## config.mk

```make
export PLATFORM = ihp-sg13g2
export DESIGN_NAME = phase_timer
export DESIGN_NICKNAME = d
export VERILOG_FILES = /design/src/rtl/phase_timer.sv
export SDC_FILE = /design/constraint.sdc
export NUM_CORES = 1
export LEC_CHECK = 0
export ABC_AREA = 1
export BUFFER_PORTS_ARGS = -buffer_cell sg13g2_buf_2
export CORE_MARGIN = 20
export CORE_UTILIZATION = 47
export DETAILED_ROUTE_END_ITERATION = 6
export PLACE_DENSITY_LB_ADDON = 0.12
export SLEW_MARGIN = 20
export SYNTH_ARGS = -nofsm -noshare
export SYNTH_HDL_FRONTEND = slang
export SYNTH_SLANG_ARGS = --single-unit
```

## constraint.sdc

```tcl
create_clock -name clk -period 1.7 [get_ports clk]
set_input_delay 0.34 -clock clk [delete_from_list [all_inputs] [get_ports clk]]
set_output_delay 0.34 -clock clk [all_outputs]
set_load 0.01 [all_outputs]
```

## src/rtl/phase_timer.sv

```systemverilog
// phase_timer: per-phase countdown timer feeding main_fsm's time_out.
//
// Each time main_fsm enters a phase, the timer reloads that phase's budget.
// It then counts down one second every TICK_DIV clocks, and each rising edge
// of the penalty input removes PENALTY_SEC. The remaining time goes to the
// display path in binary and as two BCD digits.
//
// Ports:
//   clk            system clock
//   rst_n          synchronous active-low reset, sampled on rising clk
//   current_state  main_fsm state (0 IDLE, 1-4 PHASE1-4, 5 SUCCESS, 6 FAIL)
//   game_enable    counting allowed
//   timer_reset    force reload with the phase-1 budget
//   penalty        failure level; only its rising edge costs time
//   remain_sec     remaining seconds, binary (registered)
//   sec_tens       BCD tens digit of remain_sec (combinational from register)
//   sec_ones       BCD ones digit of remain_sec (combinational from register)
//   sec_tick       one-cycle pulse on each one-second decrement
//   warning        remain_sec in 1..WARN_SEC while game_enable
//   time_out       level; budget exhausted, held until reload
module phase_timer #(
  parameter int unsigned TICK_DIV    = 50000000,
  parameter int unsigned P1_SEC      = 60,
  parameter int unsigned P2_SEC      = 50,
  parameter int unsigned P3_SEC      = 40,
  parameter int unsigned P4_SEC      = 30,
  parameter int unsigned PENALTY_SEC = 5,
  parameter int unsigned WARN_SEC    = 10
) (
  input  logic       clk,
  input  logic       rst_n,
  input  logic [2:0] current_state,
  input  logic       game_enable,
  input  logic       timer_reset,
  input  logic       penalty,
  output logic [6:0] remain_sec,
  output logic [3:0] sec_tens,
  output logic [3:0] sec_ones,
  output logic       sec_tick,
  output logic       warning,
  output logic       time_out
);

  localparam int unsigned PW = (TICK_DIV > 2) ? $clog2(TICK_DIV) : 1;
  localparam int unsigned RW = 7;
  localparam int unsigned DW = 8;

  localparam logic [PW-1:0] PRESC_LAST  = PW'(TICK_DIV - 1);
  localparam logic [RW-1:0] P1_BUDGET   = RW'(P1_SEC);
  localparam logic [RW-1:0] P2_BUDGET   = RW'(P2_SEC);
  localparam logic [RW-1:0] P3_BUDGET   = RW'(P3_SEC);
  localparam logic [RW-1:0] P4_BUDGET   = RW'(P4_SEC);
  localparam logic [DW-1:0] PENALTY_DEC = DW'(PENALTY_SEC);
  localparam logic [DW-1:0] WARN_LVL    = DW'(WARN_SEC);

  localparam logic [2:0] ST_PHASE1 = 3'd1;
  localparam logic [2:0] ST_PHASE2 = 3'd2;
  localparam logic [2:0] ST_PHASE3 = 3'd3;
  localparam logic [2:0] ST_PHASE4 = 3'd4;

  logic [PW-1:0] prescaler;
  logic [2:0]    prev_state;
  logic          penalty_prev;

  logic [PW-1:0] prescaler_nxt;
  logic [RW-1:0] remain_nxt;
  logic          tick_nxt;
  logic          warn_nxt;
  logic          time_out_nxt;

  logic          pen_edge;
  logic          in_phase;
  logic          phase_entry;
  logic          tick;
  logic [RW-1:0] entry_budget;
  logic [DW-1:0] dec;

  // A held penalty level costs time only once.
  assign pen_edge    = penalty & ~penalty_prev;
  assign in_phase    = (current_state >= ST_PHASE1) && (current_state <= ST_PHASE4);
  assign phase_entry = in_phase && (current_state != prev_state);

  // Budget for the phase being entered.
  always_comb begin
    entry_budget = P1_BUDGET;
    case (current_state)
      ST_PHASE1: entry_budget = P1_BUDGET;
      ST_PHASE2: entry_budget = P2_BUDGET;
      ST_PHASE3: entry_budget = P3_BUDGET;
      ST_PHASE4: entry_budget = P4_BUDGET;
      default:   entry_budget = P1_BUDGET;
    endcase
  end

  // Next-state logic: reload > phase entry > counting > hold.
  always_comb begin
    prescaler_nxt = prescaler;
    remain_nxt    = remain_sec;
    time_out_nxt  = time_out;
    tick_nxt      = 1'b0;
    tick          = 1'b0;
    dec           = '0;

    if (timer_reset) begin
      remain_nxt    = P1_BUDGET;
      prescaler_nxt = '0;
      time_out_nxt  = 1'b0;
    end else if (phase_entry) begin
      // A penalty edge or tick landing on the entry cycle is dropped.
      remain_nxt    = entry_budget;
      prescaler_nxt = '0;
      time_out_nxt  = 1'b0;
    end else if (game_enable && !time_out) begin
      tick          = (prescaler == PRESC_LAST);
      prescaler_nxt = tick ? '0 : prescaler + PW'(1);
      tick_nxt      = tick;
      dec           = DW'(tick) + (pen_edge ? PENALTY_DEC : DW'(0));
      // Saturating subtract; reaching zero raises time_out on the same edge.
      if ({1'b0, remain_sec} > dec) begin
        remain_nxt = remain_sec - dec[RW-1:0];
      end else begin
        remain_nxt = '0;
      end
      time_out_nxt = (remain_nxt == '0);
    end

    warn_nxt = game_enable && !time_out_nxt && (remain_nxt != '0) &&
               ({1'b0, remain_nxt} <= WARN_LVL);
  end

  // State registers.
  always_ff @(posedge clk) begin
    if (!rst_n) begin
      remain_sec   <= P1_BUDGET;
      prescaler    <= '0;
      sec_tick     <= 1'b0;
      warning      <= 1'b0;
      time_out     <= 1'b0;
      prev_state   <= '0;
      penalty_prev <= 1'b0;
    end else begin
      remain_sec   <= remain_nxt;
      prescaler    <= prescaler_nxt;
      sec_tick     <= tick_nxt;
      warning      <= warn_nxt;
      time_out     <= time_out_nxt;
      prev_state   <= current_state;
      penalty_prev <= penalty;
    end
  end

  // BCD split of the registered count for the display path.
  assign sec_tens = 4'(remain_sec / 7'd10);
  assign sec_ones = 4'(remain_sec % 7'd10);

endmodule

```

==> results_tabular.tex, run 1 <==
\begin{tabular}{lr}
\hline
Metric & Value \\
\hline
\multicolumn{2}{l}{\textbf{Outcome}} \\
\quad Status & finished with violations \\
\quad Violations in the final reports & setup timing \\
\multicolumn{2}{l}{\textbf{Clocking}} \\
\quad Clock slew at reported path FFs & about 0.050 ns \\
\quad Total clock sinks & 40 \\
\quad Number of hold buffers added after cts & 0 \\
\quad Clock root buffer & buf\_4 \\
\quad Longest Clk Path Bufs & 2 \\
\quad CTS tree & built \\
\quad Insertion delay of the later-clocked pin in the worst-skew pair & approximately 0.23 ns \\
\quad CTS buffer count & 9 \\
\quad CTS H-Tree Depth & 3 \\
\multicolumn{2}{l}{\textbf{Placement}} \\
\quad Port Buffer Count & 25 \\
\quad Total half-perimeter wirelength after legalization and detailed placement & between 6000 and 7000 µm \\
\quad Final estimated routing congestion in global placement & between 0.5 and 0.6 \\
\quad Worst setup slack before clock tree synthesis & -0.117 ns \\
\multicolumn{2}{l}{\textbf{Setup path}} \\
\quad CP max stage delay & 0.20 ns \\
\quad Worst reg2reg endpoint & warning \\
\quad Max stage delay cell, worst path & dfrbpq\_2 \\
\quad Most frequent CP cell & buf\_1 \\
\quad Critical path data required time & between 1 and 1.5 ns \\
\quad Critical path cell sequence & nor2\_2, nor2\_2, buf\_1, buf\_2, buf\_2, buf\_2, buf\_2, buf\_2, buf\_2, buf\_1, buf\_1, buf\_1, buf\_1, buf\_1, buf\_1, buf\_1, buf\_1, buf\_1, buf\_1, buf\_2 \\
\quad Type of destination of the critical path & primary output \\
\quad Cell class contributing the biggest share of worst-path delay & buffers and inverters \\
\quad Data arrival time of the critical path & $\sim$1.7 ns \\
\quad Category of the most critical setup path & reg2out \\
\quad Start of the worst register-to-register path & prescaler[19] \\
\quad Worst r2r path cells & 18 \\
\quad Crit path max fanout & 2 \\
\quad Buf/Inv on CP & 18 \\
\quad Internal reg-to-reg setup slack & -0.02 ns \\
\quad CP Launch Type & register \\
\multicolumn{2}{l}{\textbf{STA}} \\
\quad Shortest clock period the worst path allows after layout & 2.07 ns \\
\quad Crit path setup slack, layout & -0.367 ns \\
\quad Total negative slack for setup checks & -1.65 ns \\
\quad Unrepaired setup endpoints after global routing & yes \\
\quad Setup Viol. Count Final & 6 \\
\quad Number of hold-slack violations in the final timing report & 0 \\
\quad Tightest Pin Transition & approximately 0.28 ns \\
\quad Fin. max-slew vios & 0 \\
\quad Top achievable clock speed & $\sim$0.48 GHz \\
\quad Skew final & 0.00768 ns \\
\quad Final worst-path cycle share & 1.22 \\
\quad Pins over their fanout limit & 0 \\
\quad Worst slew margin relative to its limit & 0.887 \\
\quad Minimum hold slack & approximately 0.25 ns \\
\multicolumn{2}{l}{\textbf{Floorplanning}} \\
\quad Core Box Area & around 9200 µm² \\
\quad Die X-Extent & between 100 and 150 µm \\
\quad Row count & 25 \\
\quad Boundary Pins & 26 \\
\quad Starting density of the core & 0.486 \\
\quad Count of inserted tapcells & 0 \\
\quad Die height & roughly 140 µm \\
\quad Die area & about 19000 µm² \\
\multicolumn{2}{l}{\textbf{Synthesis}} \\
\quad Yosys cell types & 25 \\
\quad Synth Instances & 340 \\
\quad Warning count from the yosys run & 1 \\
\quad Register bit total from synthesis & 40 \\
\quad Sequential cell area fraction in the yosys report & 0.440 \\
\quad Average footprint of a synthesized cell & approximately 13 µm² \\
\quad Post-synthesis instance area & around 4500 µm² \\
\multicolumn{2}{l}{\textbf{Finish}} \\
\quad Synth-to-Final Area Change & 38.1\% \\
\quad Fraction of layout instances using a drive strength above 1 & 0.241 \\
\quad Share of the core filled with cells & 0.671 \\
\quad Ant diodes & 0 \\
\quad Most frequent cells in the layout & buf\_1 (109), nand2\_1 (49), inv\_1 (40), tiehi (40) \\
\quad Final-stage net count & 530 \\
\quad Fill cell instance count of the final layout & $\sim$500 \\
\quad Most common cell after layout, fill and taps aside & buf\_1 \\
\quad Multi-input combinational cell area & 2320 µm² \\
\quad Sequential cell area in the final layout & 1980 µm² \\
\multicolumn{2}{l}{\textbf{Routing}} \\
\quad Antenna Nets Post-Route & 0 \\
\quad Metal3 wire len & around 3600 µm \\
\quad Iteration-0 DRC count of the detailed router & between 100 and 150 \\
\quad Wirelength per Cell & 16.6 µm \\
\quad Total length of routed Metal4 wires & roughly 210 µm \\
\quad Mean number of vias per cell & about 4.9 \\
\quad Final wirelength & about 9000 µm \\
\quad DRC errors left & 0 \\
\quad Detailed-routing wirelength on Metal2 & $\sim$4900 µm \\
\quad Pre-Repair DR Iteration Count & 4 \\
\quad Vias after detailed routing & 2570 \\
\multicolumn{2}{l}{\textbf{Flow run}} \\
\quad \# Max-Cap Violations & 0 \\
\multicolumn{2}{l}{\textbf{Global route}} \\
\quad Wire length of the first global-routing pass & approximately 14000 µm \\
\quad Via count of the first global-routing pass & 2629 \\
\quad Overflow after GRT & 0 \\
\quad Maximum number of pins on one net before global-route repair & 9 \\
\quad Antenna violations before repair & 0 \\
\quad Total routing resource utilization after global routing & 0.0653 \\
\multicolumn{2}{l}{\textbf{Hold path}} \\
\quad Hold path depth & 3 \\
\quad HP Start & current\_state[2] \\
\quad Worst hold path endpoint & prev\_state[2] \\
\quad Worst hold path type & in2reg \\
\multicolumn{2}{l}{\textbf{Power and ir drop}} \\
\quad Leakage & 211 nW \\
\quad Total Power & about 2.0 mW \\
\quad Power density normalized to cell area & 324 nW/µm² \\
\quad Worst ir drop on vdd & roughly 0.0033 V \\
\hline
\end{tabular}
[worst max-delay path by stage]
stage          depth (start not counted)          end  slack [ns]           from
6_report                              20  sec_tens[3]       -0.37  remain_sec[5]
2_1_floorplan                         18  sec_ones[2]       -0.07  remain_sec[6]
3_5_place_dp                          19  sec_ones[2]       -0.12  remain_sec[4]
4_1_cts                               19  sec_ones[2]       -0.35  remain_sec[6]
5_1_grt                               19  sec_ones[2]       -0.56  remain_sec[5]
3_3_place_gp                          20  sec_ones[2]       -0.06  remain_sec[4]
[state kept, by name (all words and copies together), names as in the netlist]
name and count:
prescaler 26, remain_sec 7, prev_state 3, penalty_prev 1, sec_tick 1, time_out 1
warning 1
[worst reg2reg max path, delay by kind of cell (launching register included)]
family	cells	stage delay [ns]
flip-flops	1	0.20
XOR/XNOR	1	0.11
AO/OA/AOI/OAI	1	0.05
buffers and inverters	2	0.17
AND/OR/NAND/NOR	14	1.10
[where the power goes]
part | total (mW) | internal, mW | switching (mW)
sequential | 1.28 | 1.28 | 0.00711
combinational | 0.246 | 0.101 | 0.145
clock | 0.465 | 0.240 | 0.225
total | 1.99 | 1.62 | 0.377
[Yosys cell counts]
| cell type | count | area share |
|---|---|---|
| or2_1 | 1 | 0.0020 |
| nor2_1 | 35 | 0.057 |
| tiehi | 1 | 0.0016 |
| nand2_2 | 12 | 0.029 |
| nor4_2 | 1 | 0.0049 |
| nor2_2 | 7 | 0.017 |
| nand2b_1 | 10 | 0.020 |
| a22oi_1 | 3 | 0.0073 |
| nand3_1 | 18 | 0.037 |
| nor3_2 | 2 | 0.0073 |
| a21oi_1 | 27 | 0.055 |
| nand2_1 | 70 | 0.11 |
| inv_1 | 42 | 0.051 |
| dfrbpq_1 | 40 | 0.44 |
| xnor2_1 | 8 | 0.026 |
| and2_1 | 3 | 0.0061 |
| o21ai_1 | 13 | 0.026 |
| nor2b_1 | 7 | 0.014 |
| buf_1 | 6 | 0.0098 |
| nand3b_1 | 3 | 0.0086 |
| nand4_1 | 2 | 0.0049 |
| nor3_1 | 17 | 0.035 |
| and3_1 | 2 | 0.0057 |
| inv_2 | 7 | 0.011 |
| nor2b_2 | 3 | 0.0086 |
[area by class of cell]
class	count	share of cell area
Clock buffer	16	0.0295
Inverter	49	0.0460
Multi-Input combinational cell	244	0.377
Sequential cell	40	0.322
Tie cell	40	0.0472
Timing Repair Buffer	138	0.179
[stage by stage]
step / instances / area (µm²)
global placement: 469 / 5470
detailed placement: 469 / 5470
floorplan: 379 / 4760
finish: 527 / 6150
CTS: 512 / 5870
global route: 527 / 6150
[cell families (layout without fill, tap and decap cells)]
kind of cell | Yosys count | count (layout) | share of synthesized area
simple gates | 193 | 193 | 0.371
buf+inv | 55 | 203 | 0.0725
compound gates | 43 | 43 | 0.0887
flops | 40 | 40 | 0.440
xor+xnor | 8 | 8 | 0.0261
other cells | 1 | 40 | 0.00163
[layer usage]
layer	vias up	track usage	share of wire
Metal2	1079	0.166	0.56
Metal3	46	0.103	0.42
Metal1	1445	-	-
Metal5	-	0	0
Metal4	0	0	0.024
[repair_timing]
action / CTS / global route
setup endpoints to repair: 8 / 20
setup buffers: 28 / 17
endpoints found under the hold margin: 0 / 0
gates resized for setup: 5 / 47
pin swaps: 3 / 16
No activity file was read; power rests on OpenSTA's default activity.
==> run 2, diff against run 1 <==
CTS_BUF_LIST = sg13g2_buf_8   (was default)
==> run 2 against run 1 <==
- the flow still finishes with violations (setup timing)
- critical path type unchanged
- first-iteration DRC count decreased by 4.2%
- global-route usage about the same
- via count increased by 0.16%
- total power increased by 10%
- sequential cell count unchanged
- routed wire length decreased by 0.60%
- final area increased by 0.80%
- maximum frequency increased by 3.3%
==> results_tabular.tex, run 2 (synthesis gave the netlist of run 1 again) <==
\begin{tabular}{lr}
\hline
Metric & Value \\
\hline
\multicolumn{2}{l}{\textbf{Floorplanning}} \\
\quad Count of inserted tapcells & 0 (unchanged) \\
\quad Die area & 18900 µm² (unchanged) \\
\quad Row count & 25 (unchanged) \\
\quad Boundary Pins & 26 (unchanged) \\
\quad Core Box Area & 9160 µm² (unchanged) \\
\quad Die height & 137 µm (unchanged) \\
\quad Die X-Extent & 137 µm (unchanged) \\
\quad Starting density of the core & 0.486 (unchanged) \\
\multicolumn{2}{l}{\textbf{Setup path}} \\
\quad Data arrival time of the critical path & 1.66 ns (-0.07 ns) \\
\quad CP Launch Type & register \\
\quad Category of the most critical setup path & reg2out \\
\quad Type of destination of the critical path & primary output \\
\quad Critical path data required time & 1.36 ns (about the same) \\
\quad Crit path max fanout & 2 (unchanged) \\
\multicolumn{2}{l}{\textbf{Clocking}} \\
\quad Total clock sinks & 40 (unchanged) \\
\quad CTS buffer count & 9 (unchanged) \\
\quad Longest Clk Path Bufs & 2 (unchanged) \\
\quad Clock root buffer & buf\_8 \\
\quad Insertion delay of the later-clocked pin in the worst-skew pair & 0.17 ns (-0.06 ns) \\
\quad Clock slew at reported path FFs & 0.03 ns (-0.02 ns) \\
\quad CTS H-Tree Depth & 3 (unchanged) \\
\quad CTS tree & built \\
\multicolumn{2}{l}{\textbf{Routing}} \\
\quad Vias after detailed routing & 2574 (+0.16\%) \\
\quad Wirelength per Cell & 16.5 µm (-0.79\%) \\
\quad Final wirelength & 8720 µm (-0.60\%) \\
\quad Mean number of vias per cell & 4.88 (about the same) \\
\quad DRC errors left & 0 (unchanged) \\
\quad Total length of routed Metal4 wires & 167 µm (-20\%) \\
\quad Antenna Nets Post-Route & 0 (unchanged) \\
\quad DR top layer & Metal4 \\
\quad Pre-Repair DR Iteration Count & 4 (unchanged) \\
\quad Iteration-0 DRC count of the detailed router & 137 (-4.2\%) \\
\quad Detailed-routing wirelength on Metal2 & 4950 µm (+0.65\%) \\
\quad Metal3 wire len & 3600 µm (-1.2\%) \\
\multicolumn{2}{l}{\textbf{Power and ir drop}} \\
\quad Worst ir drop on vdd & 0.00399 V (+20\%) \\
\quad Sequential cell fraction of total power & 0.586 (-0.057) \\
\quad Clk pwr share & 0.303 (+0.070) \\
\quad Power density normalized to cell area & 354 nW/µm² (+9.3\%) \\
\quad Reported net switching power & 416 µW (+10\%) \\
\quad Leakage & 213 nW (+0.79\%) \\
\quad Sw Share & 0.189 (+0.000221) \\
\quad Share of total power in combinational logic & 0.111 (-0.012) \\
\quad Internal power & 1.78 mW (+10\%) \\
\multicolumn{2}{l}{\textbf{Global route}} \\
\quad Antenna violations before repair & 0 (unchanged) \\
\quad Via count of the first global-routing pass & 2624 (-0.19\%) \\
\quad Total routing resource utilization after global routing & 0.0651 (-0.000106) \\
\quad Maximum number of pins on one net before global-route repair & 9 (unchanged) \\
\quad Overflow after GRT & 0 (unchanged) \\
\quad Wire length of the first global-routing pass & 14400 µm (+0.15\%) \\
\multicolumn{2}{l}{\textbf{Flow run}} \\
\quad \# Max-Cap Violations & 0 (unchanged) \\
\multicolumn{2}{l}{\textbf{Finish}} \\
\quad Fraction of layout instances using a drive strength above 1 & 0.231 (-0.00993) \\
\quad Ant diodes & 0 (unchanged) \\
\quad Final-stage net count & 531 (+0.19\%) \\
\quad Number of flip-flops in the largest register & 26 (unchanged) \\
\quad Share of the core filled with cells & 0.677 (+0.00535) \\
\quad Most frequent cells in the layout & buf\_1 (104), nand2\_1 (52), inv\_1 (47), tiehi (40), buf\_2 (33) \\
\quad Fill cell instance count of the final layout & 481 (-3.6\%) \\
\quad Top Registers & prescaler (26), remain\_sec (7), prev\_state (3) \\
\quad Synth-to-Final Area Change & 39.2\% \\
\quad Most common cell after layout, fill and taps aside & buf\_1 \\
\quad Register name with the most flops & prescaler \\
\multicolumn{2}{l}{\textbf{STA}} \\
\quad Unrepaired setup endpoints after global routing & yes \\
\quad Skew final & 0.00269 ns (-0.00499 ns) \\
\quad Number of hold-slack violations in the final timing report & 0 (unchanged) \\
\quad Crit path setup slack, layout & -0.301 ns (+0.0660 ns) \\
\quad Pins over their fanout limit & 0 (unchanged) \\
\quad Setup Viol. Count Final & 6 (unchanged) \\
\quad Worst slew margin relative to its limit & 0.889 (+0.00214) \\
\quad Top achievable clock speed & 0.500 GHz (+3.3\%) \\
\quad Total negative slack for setup checks & -1.27 ns (+0.379 ns) \\
\quad Shortest clock period the worst path allows after layout & 2.00 ns (-0.0660 ns) \\
\quad Tightest Pin Transition & 0.278 ns (-0.00537 ns) \\
\quad Fin. max-slew vios & 0 (unchanged) \\
\quad Final worst-path cycle share & 1.18 (-0.0388) \\
\multicolumn{2}{l}{\textbf{Hold path}} \\
\quad Worst hold path type & reg2reg \\
\multicolumn{2}{l}{\textbf{Placement}} \\
\quad Total half-perimeter wirelength after legalization and detailed placement & 6440 µm (unchanged) \\
\quad Port Buffer Count & 25 (unchanged) \\
\quad Final estimated routing congestion in global placement & 0.502 (unchanged) \\
\multicolumn{2}{l}{\textbf{Outcome}} \\
\quad Violations in the final reports & setup timing \\
\quad Status & finished with violations \\
\hline
\end{tabular}
-- run 2: changes by cell type in the layout (fill, tap and decap cells not counted), moves of 3 or more --
cell	change
nand2_1	+3
buf_4	-9
buf_8	+8
inv_1	+7
nand2_2	-3
buf_1	-5
-- run 2: path summary, 6_finish.rpt --
check | cells past startpoint | slack (ns) | to | startpoint
min reg2reg | 2 | 0.30 | prescaler[22] | prescaler[22]
max reg2reg | 19 | -0.02 | warning | prescaler[18]
max | 20 | -0.30 | sec_tens[3] | remain_sec[5]
min | 2 | 0.30 | prescaler[22] | prescaler[22]
-- run 2: power groups by stage --
stage | logic, mW | registers [mW] | clock network (mW)
after floorplan | 0.128 | 1.30 | 0
after global placement | 0.217 | 1.30 | 0
after detailed placement | 0.219 | 1.30 | 0
after CTS | 0.229 | 1.29 | 0.688
after global routing | 0.273 | 1.29 | 0.723
final | 0.245 | 1.29 | 0.666
-- run 2: per-layer routing --
layer / track usage / vias up
Metal5: 0 / -
Metal4: 0 / 0
Metal3: 0.0992 / 43
Metal2: 0.170 / 1086
Metal1: - / 1445
-- run 2: layout make-up --
| type | instances | area, µm² | share of cell area |
|---|---|---|---|
| clock buffers | 9 | 212 | 0.0342 |
| flip-flops and latches | 40 | 1980 | 0.319 |
| tie cells | 40 | 290 | 0.0468 |
| repair buffers | 139 | 1090 | 0.176 |
| inverters | 49 | 283 | 0.0456 |
| multi-input cells | 244 | 2310 | 0.372 |
| clock inverters | 7 | 38.1 | 0.00614 |
-- run 2: repair_timing --
item,CTS,global route
gates resized for setup,4,42
endpoints found under the hold margin,0,0
pin swaps,3,13
setup endpoints to repair,7,20
hold buffers,0,0
setup buffers,28,18
-- run 2: worst max-delay path, stage by stage (launching register included) --
cell,delay [ns]
dfrbpq_2,0.19
nor2_2,0.07
nor2_2,0.05
buf_1,0.06
buf_2,0.07
buf_2,0.07
buf_2,0.07
buf_2,0.07
buf_2,0.07
buf_2,0.07
buf_1,0.06
buf_1,0.06
buf_1,0.06
buf_1,0.06
buf_1,0.06
buf_1,0.06
buf_1,0.07
buf_1,0.07
buf_1,0.06
buf_1,0.06
buf_2,0.08
-- run 2: stage by stage --
| step | cell area, µm² | total power [mW] | hold WS [ns] | setup WS, ns | cells |
|---|---|---|---|---|---|
| after global routing | 6200 | 2.28 | 0.296 | -0.472 | 528 |
| after CTS | 5930 | 2.20 | 0.298 | -0.282 | 512 |
| after detailed placement | 5470 | 1.52 | 0.289 | -0.117 | 469 |
| final | 6200 | 2.20 | 0.303 | -0.301 | 528 |
| after floorplan | 4760 | 1.43 | 0.264 | -0.0687 | 379 |
| after global placement | 5470 | 1.51 | 0.277 | -0.0620 | 469 |
==> run 3, diff against run 2 <==
CAP_MARGIN = 25   (was default)
CELL_PAD_IN_SITES_DETAIL_PLACEMENT = 1   (was default)
CELL_PAD_IN_SITES_GLOBAL_PLACEMENT = 1   (was default)
SKIP_LAST_GASP = 1   (was default)
==> run 3 against run 2 <==
- the run still ends with setup timing unresolved
- total power is 4.7% higher
- clock-buffer cell count stayed put
- combinational power is 24% higher
- clock power is 6.3% higher
- utilization is 1.9 points higher
- non-clock buffer count is 16 higher
- register-to-register slack worse by 0.31 ns
- final area is 2.8% higher
- maximum frequency is 11% lower
- critical path type unchanged
==> results_tabular.tex, run 3 (synthesis gave the netlist of run 1 again) <==
\begin{tabular}{lr}
\hline
Metric & Value \\
\hline
\multicolumn{2}{l}{\textbf{Finish}} \\
\quad Final-stage net count & 547 (+3.0\%) \\
\quad Most common cell after layout, fill and taps aside & buf\_1 \\
\quad Fraction of layout instances using a drive strength above 1 & 0.256 (+0.0254) \\
\quad Ant diodes & 0 (unchanged) \\
\quad Synth-to-Final Area Change & 43.0\% \\
\quad Non-filler instance count after layout & 542 (+2.7\%) \\
\quad Register name with the most flops & prescaler \\
\quad Number of flip-flops in the largest register & 26 (unchanged) \\
\quad Most frequent cells in the layout & buf\_1 (117), nand2\_1 (48), inv\_1 (42), tiehi (40), buf\_2 (36) \\
\quad Top Registers & prescaler (26), remain\_sec (7), prev\_state (3) \\
\quad Cell area after layout & 6370 µm² (+2.8\%) \\
\multicolumn{2}{l}{\textbf{Clocking}} \\
\quad Clock root buffer & buf\_8 \\
\quad Total clock sinks & 40 (unchanged) \\
\quad Insertion delay of the later-clocked pin in the worst-skew pair & 0.18 ns (about the same) \\
\quad Clock slew at reported path FFs & 0.03 ns (about the same) \\
\quad CTS H-Tree Depth & 3 (unchanged) \\
\quad CTS buffer count & 9 (unchanged) \\
\quad CTS tree & built \\
\quad Longest Clk Path Bufs & 2 (unchanged) \\
\multicolumn{2}{l}{\textbf{STA}} \\
\quad Shortest clock period the worst path allows after layout & 2.26 ns (+0.259 ns) \\
\quad Tightest Pin Transition & 0.274 ns (-0.00396 ns) \\
\quad Setup Viol. Count Final & 33 (+27) \\
\quad Fin. max-slew vios & 0 (unchanged) \\
\quad Worst slew margin relative to its limit & 0.891 (+0.00158) \\
\quad Pins over their fanout limit & 0 (unchanged) \\
\quad Total negative slack for setup checks & -5.83 ns (-4.56 ns) \\
\quad Crit path setup slack, layout & -0.559 ns (-0.259 ns) \\
\quad Unrepaired setup endpoints after global routing & yes \\
\quad Minimum hold slack & 0.330 ns (+0.0263 ns) \\
\quad Top achievable clock speed & 0.443 GHz (-11\%) \\
\quad Number of hold-slack violations in the final timing report & 0 (unchanged) \\
\quad Skew final & 0.00664 ns (+0.00395 ns) \\
\quad Final worst-path cycle share & 1.33 (+0.152) \\
\multicolumn{2}{l}{\textbf{Routing}} \\
\quad Mean number of vias per cell & 6.20 (+27\%) \\
\quad Iteration-0 DRC count of the detailed router & 302 (+120\%) \\
\quad Antenna Nets Post-Route & 0 (unchanged) \\
\quad Pre-Repair DR Iteration Count & 4 (unchanged) \\
\quad DRC errors left & 0 (unchanged) \\
\quad Final wirelength & 17200 µm (+97\%) \\
\quad Vias after detailed routing & 3363 (+31\%) \\
\quad Wirelength per Cell & 31.7 µm (+92\%) \\
\multicolumn{2}{l}{\textbf{Power and ir drop}} \\
\quad Worst ir drop on vdd & 0.00577 V (+45\%) \\
\quad Total Power & 2.30 mW (+4.7\%) \\
\quad Power density normalized to cell area & 361 nW/µm² (+1.8\%) \\
\quad Leakage & 137 nW (-36\%) \\
\multicolumn{2}{l}{\textbf{Floorplanning}} \\
\quad Count of inserted tapcells & 0 (unchanged) \\
\quad Starting density of the core & 0.486 (unchanged) \\
\quad Boundary Pins & 26 (unchanged) \\
\quad Core Box Area & 9160 µm² (unchanged) \\
\quad Die X-Extent & 137 µm (unchanged) \\
\quad Die area & 18900 µm² (unchanged) \\
\quad Die height & 137 µm (unchanged) \\
\quad Row count & 25 (unchanged) \\
\multicolumn{2}{l}{\textbf{Global route}} \\
\quad Via count of the first global-routing pass & 3039 (+16\%) \\
\quad Maximum number of pins on one net before global-route repair & 9 (unchanged) \\
\quad Antenna violations before repair & 0 (unchanged) \\
\quad Wire length of the first global-routing pass & 20700 µm (+44\%) \\
\quad Overflow after GRT & 0 (unchanged) \\
\quad Total routing resource utilization after global routing & 0.0969 (+0.0318) \\
\multicolumn{2}{l}{\textbf{Outcome}} \\
\quad Status & finished with violations \\
\quad Violations in the final reports & setup timing \\
\multicolumn{2}{l}{\textbf{Setup path}} \\
\quad CP max stage delay & 0.19 ns (about the same) \\
\quad CP Launch Type & register \\
\quad Crit path max fanout & 3 (+1) \\
\quad Most frequent CP cell & nand2\_2 \\
\quad Start of the worst register-to-register path & prescaler[22] \\
\quad Source of the critical timing path & remain\_sec[5] \\
\quad Critical path cell sequence & nor2\_2, buf\_1, inv\_1, nor2\_2, inv\_1, nand2\_2, xnor2\_1, nand2\_2, nand2\_2, nand2\_2, xnor2\_1, nand2\_1, nand2\_2, nand2b\_1, nand2\_2, nand2b\_1, nand2\_1, buf\_2 \\
\quad Critical path data required time & 1.36 ns (about the same) \\
\quad Max stage delay cell, worst path & dfrbpq\_2 \\
\quad Type of destination of the critical path & primary output \\
\quad Data arrival time of the critical path & 1.92 ns (+0.26 ns) \\
\quad Category of the most critical setup path & reg2out \\
\multicolumn{2}{l}{\textbf{Placement}} \\
\quad Post-placement cell count & 481 (+2.6\%) \\
\quad Final estimated routing congestion in global placement & 0.507 (+0.96\%) \\
\quad Placed standard-cell area & 5550 µm² (+1.5\%) \\
\quad Total half-perimeter wirelength after legalization and detailed placement & 7830 µm (+22\%) \\
\quad Port Buffer Count & 25 (unchanged) \\
\multicolumn{2}{l}{\textbf{Hold path}} \\
\quad Worst hold path type & in2reg \\
\quad HP Start & current\_state[2] \\
\multicolumn{2}{l}{\textbf{Flow run}} \\
\quad \# Max-Cap Violations & 0 (unchanged) \\
\hline
\end{tabular}
==> run 3: worst paths after layout <==
check                           slack, ns  cells after the start            end
worst min register to register       0.34                      2  prescaler[22]
worst max register to register      -0.33                     15        warning
worst min-delay path                 0.33                      3  prev_state[2]
worst max-delay path                -0.56                     18    sec_ones[2]
==> run 3: cell type report <==
class	instances	area, µm²
clock inverter	5	27.2
timing repair buffer	155	1210
clock buffer	9	212
multi-input combinational	244	2360
inverter	49	292
fill	680	2790
sequential	40	1980
tie	40	290
==> run 3: metrics by stage <==
stage | setup slack, ns | util
floorplan | -0.0687 | -
global placement | -0.0510 | 0.606
detailed placement | -0.126 | 0.606
CTS | -0.265 | 0.664
global route | -0.737 | 0.696
finish | -0.559 | 0.696
==> run 3: repair_timing <==
action | in CTS | in global routing
pin swaps | 14 | 23
hold buffers | 0 | 0
endpoints found under the setup margin | 11 | 23
hold endpoints to repair | 0 | 0
gates resized for setup | 12 | 53
gates cloned | 0 | 0
setup buffers | 36 | 39
==> run 3: layer usage <==
metal	track usage	up-vias	routed length, µm
Metal4	0.00714	4	1870
Metal3	0.128	209	6260
Metal1	-	1474	-
Metal5	0	-	41
Metal2	0.272	1676	9000
==> run 3: power by group <==
| part | internal (mW) | total [mW] | switching, mW |
|---|---|---|---|
| Clock | 0.399 | 0.708 | 0.309 |
| Combinational | 0.108 | 0.305 | 0.197 |
| Sequential | 1.28 | 1.29 | 0.00859 |
| Total | 1.79 | 2.30 | 0.515 |
==> run 3: critical path, delay by kind of cell (launching register included) <==
kind,cells,cell delay (ns)
flops,1,0.19
buf+inv,4,0.36
simple gates,12,0.92
xor+xnor,2,0.28
